**src/rtl/alu_arbiter_if.sv**
```systemverilog
// -----------------------------------------------------------------------------
// alu_arbiter_if
//   Bundles the two requester channels and the response channel of the shared
//   ALU arbiter.
//   master : requester/consumer side (drives req_valid, operands, rsp_ready)
//   slave  : arbiter side (drives req_ready and the registered response)
//   Signals:
//     req_valid[1:0]   per-requester valid ([0]=req0, [1]=req1)
//     req_ready[1:0]   one-hot accept strobe
//     reqN_a/b/ctrl    per-requester operands and ALU control code
//     rsp_valid/ready  response handshake
//     rsp_id           requester that issued the operation
//     rsp_result/zero  ALU result and zero flag
//     rsp_err          illegal control code flag
// -----------------------------------------------------------------------------
interface alu_arbiter_if #(
    parameter int WIDTH = 48,
    parameter int ID_W  = 1
);
    logic [1:0]       req_valid;
    logic [1:0]       req_ready;
    logic [WIDTH-1:0] req0_a;
    logic [WIDTH-1:0] req0_b;
    logic [3:0]       req0_ctrl;
    logic [WIDTH-1:0] req1_a;
    logic [WIDTH-1:0] req1_b;
    logic [3:0]       req1_ctrl;
    logic             rsp_valid;
    logic             rsp_ready;
    logic [ID_W-1:0]  rsp_id;
    logic [WIDTH-1:0] rsp_result;
    logic             rsp_zero;
    logic             rsp_err;

    modport master (
        output req_valid, req0_a, req0_b, req0_ctrl, req1_a, req1_b, req1_ctrl, rsp_ready,
        input  req_ready, rsp_valid, rsp_id, rsp_result, rsp_zero, rsp_err
    );

    modport slave (
        input  req_valid, req0_a, req0_b, req0_ctrl, req1_a, req1_b, req1_ctrl, rsp_ready,
        output req_ready, rsp_valid, rsp_id, rsp_result, rsp_zero, rsp_err
    );
endinterface

```
**src/rtl/alu_arbiter.sv**
```systemverilog
// -----------------------------------------------------------------------------
// alu_arbiter
//   Shares one combinational ALU between two requesters. Round-robin grant,
//   one operation in flight, registered response tagged with requester ID.
//   Ports:
//     clk    rising-edge clock
//     reset  synchronous, active-high
//     bus    alu_arbiter_if slave modport (request channels + response channel)
//   Flow per operation: IDLE (accept) -> EXEC (ALU evaluates) -> RESP (hold
//   until rsp_ready), so accept at cycle T gives rsp_valid at T+2.
// -----------------------------------------------------------------------------

// Combinational ALU: AND/OR/ADD/SUB/SLT/NOR, anything else flagged illegal.
module alu #(
    parameter int WIDTH = 48
) (
    input  logic [3:0]              ctrl,
    input  logic signed [WIDTH-1:0] a,
    input  logic signed [WIDTH-1:0] b,
    output logic [WIDTH-1:0]        result,
    output logic                    zero,
    output logic                    illegal
);
    localparam logic [WIDTH-1:0] ZERO = {WIDTH{1'b0}};
    localparam logic [WIDTH-1:0] ONE  = {{(WIDTH-1){1'b0}}, 1'b1};

    // Operation decode; both operands signed so '<' is a signed compare.
    always_comb begin
        result  = ZERO;
        illegal = 1'b0;
        case (ctrl)
            4'h0:    result = a & b;
            4'h1:    result = a | b;
            4'h2:    result = a + b;
            4'h6:    result = a - b;
            4'h7:    result = (a < b) ? ONE : ZERO;
            4'hC:    result = ~(a | b);
            default: begin
                result  = ZERO;
                illegal = 1'b1;
            end
        endcase
        zero = (result == ZERO);
    end
endmodule

module alu_arbiter #(
    parameter int WIDTH = 48,
    parameter int ID_W  = 1
) (
    input  logic          clk,
    input  logic          reset,
    alu_arbiter_if.slave  bus
);
    typedef enum logic [1:0] {
        IDLE = 2'd0,
        EXEC = 2'd1,
        RESP = 2'd2
    } state_t;

    localparam logic [WIDTH-1:0] ZERO = {WIDTH{1'b0}};

    state_t           state_q, state_d;
    logic             rr_ptr_q, rr_ptr_d;
    logic [WIDTH-1:0] a_q, a_d;
    logic [WIDTH-1:0] b_q, b_d;
    logic [3:0]       ctrl_q, ctrl_d;
    logic [ID_W-1:0]  id_q, id_d;
    logic [ID_W-1:0]  rsp_id_q, rsp_id_d;
    logic [WIDTH-1:0] rsp_result_q, rsp_result_d;
    logic             rsp_zero_q, rsp_zero_d;
    logic             rsp_err_q, rsp_err_d;
    logic [1:0]       req_ready_s;
    logic             grant_s;
    logic [WIDTH-1:0] alu_result_s;
    logic             alu_zero_s;
    logic             alu_illegal_s;

    alu #(.WIDTH(WIDTH)) u_alu (
        .ctrl    (ctrl_q),
        .a       (a_q),
        .b       (b_q),
        .result  (alu_result_s),
        .zero    (alu_zero_s),
        .illegal (alu_illegal_s)
    );

    // Next-state, grant and response-capture logic.
    always_comb begin
        state_d      = state_q;
        rr_ptr_d     = rr_ptr_q;
        a_d          = a_q;
        b_d          = b_q;
        ctrl_d       = ctrl_q;
        id_d         = id_q;
        rsp_id_d     = rsp_id_q;
        rsp_result_d = rsp_result_q;
        rsp_zero_d   = rsp_zero_q;
        rsp_err_d    = rsp_err_q;
        req_ready_s  = 2'b00;
        // Preferred requester wins if it is asking, otherwise the other one.
        grant_s      = bus.req_valid[rr_ptr_q] ? rr_ptr_q : ~rr_ptr_q;

        case (state_q)
            IDLE: begin
                if (bus.req_valid != 2'b00) begin
                    req_ready_s = grant_s ? 2'b10 : 2'b01;
                    id_d        = grant_s;
                    a_d         = grant_s ? bus.req1_a    : bus.req0_a;
                    b_d         = grant_s ? bus.req1_b    : bus.req0_b;
                    ctrl_d      = grant_s ? bus.req1_ctrl : bus.req0_ctrl;
                    state_d     = EXEC;
                end else begin
                    state_d = IDLE;
                end
            end
            EXEC: begin
                rsp_id_d = id_q;
                if (alu_illegal_s) begin
                    rsp_result_d = ZERO;
                    rsp_zero_d   = 1'b1;
                    rsp_err_d    = 1'b1;
                end else begin
                    rsp_result_d = alu_result_s;
                    rsp_zero_d   = alu_zero_s;
                    rsp_err_d    = 1'b0;
                end
                state_d = RESP;
            end
            RESP: begin
                if (bus.rsp_ready) begin
                    // Hand priority to the requester that was not just served.
                    rr_ptr_d = ~rsp_id_q;
                    state_d  = IDLE;
                end else begin
                    state_d = RESP;
                end
            end
            default: begin
                state_d = IDLE;
            end
        endcase
    end

    // State and datapath registers with synchronous reset.
    always_ff @(posedge clk) begin
        if (reset) begin
            state_q      <= IDLE;
            rr_ptr_q     <= 1'b0;
            a_q          <= ZERO;
            b_q          <= ZERO;
            ctrl_q       <= 4'h0;
            id_q         <= {ID_W{1'b0}};
            rsp_id_q     <= {ID_W{1'b0}};
            rsp_result_q <= ZERO;
            rsp_zero_q   <= 1'b0;
            rsp_err_q    <= 1'b0;
        end else begin
            state_q      <= state_d;
            rr_ptr_q     <= rr_ptr_d;
            a_q          <= a_d;
            b_q          <= b_d;
            ctrl_q       <= ctrl_d;
            id_q         <= id_d;
            rsp_id_q     <= rsp_id_d;
            rsp_result_q <= rsp_result_d;
            rsp_zero_q   <= rsp_zero_d;
            rsp_err_q    <= rsp_err_d;
        end
    end

    assign bus.req_ready  = req_ready_s;
    assign bus.rsp_valid  = (state_q == RESP);
    assign bus.rsp_id     = rsp_id_q;
    assign bus.rsp_result = rsp_result_q;
    assign bus.rsp_zero   = rsp_zero_q;
    assign bus.rsp_err    = rsp_err_q;
endmodule

```
**src/flat_wrapper.sv**
```systemverilog
// flat-port wrapper written by rule: the top's interface ports become plain ports
module alu_arbiter_flat 
#(
    parameter int WIDTH = 48,
    parameter int ID_W  = 1
)
  (clk, reset, bus_req_valid, bus_req0_a, bus_req0_b, bus_req0_ctrl, bus_req1_a, bus_req1_b, bus_req1_ctrl, bus_rsp_ready, bus_req_ready, bus_rsp_valid, bus_rsp_id, bus_rsp_result, bus_rsp_zero, bus_rsp_err);
  alu_arbiter_if #(.WIDTH(WIDTH), .ID_W(ID_W)) bus_i ();
  input  logic clk;
  input  logic reset;
  input wire logic [$bits(bus_i.req_valid)-1:0] bus_req_valid;
  input wire logic [$bits(bus_i.req0_a)-1:0] bus_req0_a;
  input wire logic [$bits(bus_i.req0_b)-1:0] bus_req0_b;
  input wire logic [$bits(bus_i.req0_ctrl)-1:0] bus_req0_ctrl;
  input wire logic [$bits(bus_i.req1_a)-1:0] bus_req1_a;
  input wire logic [$bits(bus_i.req1_b)-1:0] bus_req1_b;
  input wire logic [$bits(bus_i.req1_ctrl)-1:0] bus_req1_ctrl;
  input wire logic [$bits(bus_i.rsp_ready)-1:0] bus_rsp_ready;
  output wire logic [$bits(bus_i.req_ready)-1:0] bus_req_ready;
  output wire logic [$bits(bus_i.rsp_valid)-1:0] bus_rsp_valid;
  output wire logic [$bits(bus_i.rsp_id)-1:0] bus_rsp_id;
  output wire logic [$bits(bus_i.rsp_result)-1:0] bus_rsp_result;
  output wire logic [$bits(bus_i.rsp_zero)-1:0] bus_rsp_zero;
  output wire logic [$bits(bus_i.rsp_err)-1:0] bus_rsp_err;
  assign bus_i.req_valid = bus_req_valid;
  assign bus_i.req0_a = bus_req0_a;
  assign bus_i.req0_b = bus_req0_b;
  assign bus_i.req0_ctrl = bus_req0_ctrl;
  assign bus_i.req1_a = bus_req1_a;
  assign bus_i.req1_b = bus_req1_b;
  assign bus_i.req1_ctrl = bus_req1_ctrl;
  assign bus_i.rsp_ready = bus_rsp_ready;
  assign bus_req_ready = bus_i.req_ready;
  assign bus_rsp_valid = bus_i.rsp_valid;
  assign bus_rsp_id = bus_i.rsp_id;
  assign bus_rsp_result = bus_i.rsp_result;
  assign bus_rsp_zero = bus_i.rsp_zero;
  assign bus_rsp_err = bus_i.rsp_err;
  alu_arbiter #(.WIDTH(WIDTH), .ID_W(ID_W)) u_core (.clk(clk), .reset(reset), .bus(bus_i));
endmodule
```
**config.mk**
```make
export PLATFORM = asap7
export DESIGN_NAME = alu_arbiter_flat
export DESIGN_NICKNAME = d
export VERILOG_FILES = /design/src/rtl/alu_arbiter_if.sv /design/src/rtl/alu_arbiter.sv /design/src/flat_wrapper.sv
export SDC_FILE = /design/constraint.sdc
export NUM_CORES = 1
export LEC_CHECK = 0
export BUFFER_PORTS_ARGS = -buffer_cell BUFx2_ASAP7_75t_R
export CORE_MARGIN = 2
export CORE_UTILIZATION = 50
export CORNER = WC
export DETAILED_ROUTE_END_ITERATION = 8
export HOLD_SLACK_MARGIN = 10.0
export PLACE_DENSITY = 0.72
export SETUP_SLACK_MARGIN = 50.0
export SYNTH_ARGS = -nofsm -noshare
export SYNTH_HDL_FRONTEND = slang
export SYNTH_SLANG_ARGS = --single-unit
```
**constraint.sdc**
```tcl
# times in ps, capacitances in fF
create_clock -name clk -period 1132 [get_ports clk]
set_input_delay 113.2 -clock clk [delete_from_list [all_inputs] [get_ports clk]]
set_output_delay 113.2 -clock clk [all_outputs]
set_load 0.5 [all_outputs]
```
==> impl_metrics.env <==
export IMPL_slowest_delay_ps=120
export IMPL_min_period_ps=910
export IMPL_numCtsBuffers=17
export IMPL_layout_commonest_cell="BUFx2"
export IMPL_die_area_um2=729
export IMPL_coreArea_um2=521
export IMPL_dpl_instance_area_um2=264
export IMPL_portBuffers=258
export IMPL_cp_slowest_cell="DFFHQNx1"
export IMPL_cts_root_buf="BUFx8"
export IMPL_crit_chain="INVx1, FAx1, MAJx2, MAJx2, OA22x2, OA211x2, OA211x2, OA211x2, AOI211x1, AND3x1, AND5x1, AND5x1, AND5x1, AO32x1"
export IMPL_cts_setup_buffers=0
export IMPL_cap_violations=0
export IMPL_worstMarginPinSlew_ps=283
export IMPL_wirelength_um=7310
export IMPL_regArea_um2=45.2
export IMPL_fmax_ghz=1.10
export IMPL_timing_slew_headroom=0.115
export IMPL_grt_max_degree=75
export IMPL_drive_gt1_frac=0.478
export IMPL_firstDrtPassIters=4
export IMPL_hold_path_depth=3
export IMPL_min_period_over_period=0.804
export IMPL_post_drt_wl_per_cell_um=2.91
export IMPL_synth_area_per_cell_um2=0.111
export IMPL_p_seq_frac=0.251
export IMPL_netSwitchingPower_uw=284
export IMPL_route_detailed_drc=0
export IMPL_fp_dieW_um=27.0
export IMPL_hpwl_um=5880
export IMPL_clockBufferDepth=2
export IMPL_clk_latency_ps=123
export IMPL_yosys_warnings=1
export IMPL_hp_class="in2reg"
export IMPL_final_cell_mix="BUFx2, AND2x2, NAND2x1"
export IMPL_cts_sinks=155
export IMPL_fill_cells=2719
export IMPL_clk_pin_slew_ps=22
export IMPL_rsz0062_at_grt="no"
export IMPL_grt_pass1_wl_um=10800
export IMPL_final_net_count=2539
export IMPL_multi_input_area_um2=186
export IMPL_p_sw_frac=0.386
export IMPL_gp_congestion=0.675
export IMPL_drt_m2_wl_um=2720
export IMPL_p_per_area_mw_per_mm2=2690
export IMPL_wl_m4_um=1050
export IMPL_h_tree_depth=4
export IMPL_critPathKind="reg2reg"
export IMPL_ys_types=43
export IMPL_ir_worst_vdd_uv=1040
export IMPL_synthArstFlopShare=0
export IMPL_crit_required_ps=1226
export IMPL_rows=84
export IMPL_reg2reg_depth=14
export IMPL_ys_seq_area_frac=0.171
export IMPL_ys_seq_elements=155
export IMPL_whs_ps=37.2
export IMPL_finalHoldViolations=0
export IMPL_vias=22100
export IMPL_synth_ff_type="DFFHQNx1"
export IMPL_status="complete, no violations"
export IMPL_power_leakage_uw=3.25
export IMPL_skew_ps=12.0
export IMPL_cp_start_kind="flip-flop"
export IMPL_grt_use_total=0.116
export IMPL_fin_area_um2=274
export IMPL_power_frac_clock=0.237
export IMPL_finalMaxSlewViolations=0
export IMPL_cp_arrival_ps=1004
export IMPL_cts_resized=0
export IMPL_drtIter0Drc=629
export IMPL_route_m3_wl_um=3250
export IMPL_final_antenna_net_count=0
export IMPL_setup_violations=0
export IMPL_postLayoutCoreUtil=0.525
export IMPL_syn_nets=2581
export IMPL_p_int_uw=449
export IMPL_netlist_instances=2374
export IMPL_cts_tree="done"
export IMPL_syn_to_final_growth_pct=3.34
export IMPL_start_util=0.508
export IMPL_end_kind="flip-flop"
export IMPL_tns_ps=0
export IMPL_viasPerCell=8.81
export IMPL_pin_count=259
export IMPL_diodes=0
export IMPL_die_h_um=27.0
export IMPL_pwr_share_comb=0.512
export IMPL_ctsHoldBuffers=0
export IMPL_grt_ovfl_total=0
export IMPL_grt_pass1_vias=18900
export IMPL_syn_area_um2=265
export IMPL_crit_fanout=7
flip-flops by register name, summed over array words and instances (netlist names), 2 cells and up:
name	cells
u_core.state_q	2
u_core.bus.rsp_result	48
u_core.b_q	48
u_core.ctrl_q	4
u_core.a_q	48
area by class of cell:
class | count | share of cell area
Clock buffer | 22 | 0.0261
Clock inverter | 10 | 0.00688
Inverter | 176 | 0.0283
Multi-Input combinational cell | 1706 | 0.681
Sequential cell | 155 | 0.165
Tap cell | 168 | 0.0179
Timing Repair Buffer | 276 | 0.0748
metal layers:
metal / vias up / track usage
M7: - / 0
M4: 224 / 0.0404
M6: 0 / 0
M5: 2 / 0.0346
M3: 1839 / 0.216
M2: 11900 / 0.274
M1: 8157 / -
cell families after synthesis:
group,Yosys count,synth area share
DFF,155,0.171
buffers and inverters,513,0.126
and+or+nand+nor,768,0.262
xor gates and xnor gates,121,0.0737
AOI/OAI and AO/OA,731,0.325
adders and majority gates,86,0.0432
path summary, 6_finish.rpt:
path                                          startpoint                                      to  slack (ps)
setup / recovery              u_core.a_q[1]$_SDFFE_PP0P_        u_core.bus.rsp_zero$_SDFFE_PP0P_         222
hold / removal                             bus_rsp_ready            u_core.state_q[1]$_SDFF_PP0_          37
setup reg to reg              u_core.a_q[1]$_SDFFE_PP0P_        u_core.bus.rsp_zero$_SDFFE_PP0P_         222
hold reg to reg   u_core.bus.rsp_result[21]$_SDFFE_PP0P_  u_core.bus.rsp_result[21]$_SDFFE_PP0P_          87
synthesized netlist by cell type (all sizes together) (8+ instances only):
cell type	n	area [um^2]
AND2	228	19.9
AO21	193	16.9
AOI221	24	4.90
XNOR2	79	12.8
OA222	11	1.92
NAND2	218	19.1
MAJ	84	11.0
AOI21	27	3.15
DFFHQN	155	45.2
OAI21	48	5.60
XOR2	42	6.74
AND3	73	6.39
NOR2	38	3.32
AOI211	19	3.32
AO22	31	4.08
AND4	30	3.06
OR4	28	2.86
BUF	337	25.6
AND5	14	1.63
OR2	90	7.87
OR5	8	0.933
OAI22	12	1.75
OR3	33	2.89
AO32	54	6.30
OA211	183	21.3
INV	176	7.70
OA21	68	6.94
OA22	18	2.62
AO221	24	3.50
power by group through the flow:
stage	clock, uW	sequential [uW]	combinational (uW)
CTS	176	185	371
floorplan	0	162	358
detailed placement	0	188	370
global placement	0	188	367
global route	181	187	389
finish	175	185	377
worst max-delay path: cells and delay by family (launching register included):
| family | cells | cell delay (ps) |
|---|---|---|
| buf+inv | 1 | 54 |
| compound gates | 6 | 295 |
| flops | 1 | 120 |
| fa+ha+maj | 3 | 162 |
| simple gates | 4 | 245 |
per-stage QoR:
step | worst slack [ps] | total power (uW) | std cells
after floorplan | 279 | 519 | 2374
after global placement | 259 | 555 | 2481
after detailed placement | 244 | 558 | 2481
after CTS | 232 | 731 | 2513
after global routing | 217 | 757 | 2513
final | 222 | 736 | 2513
(Power assumes the default switching activity.)
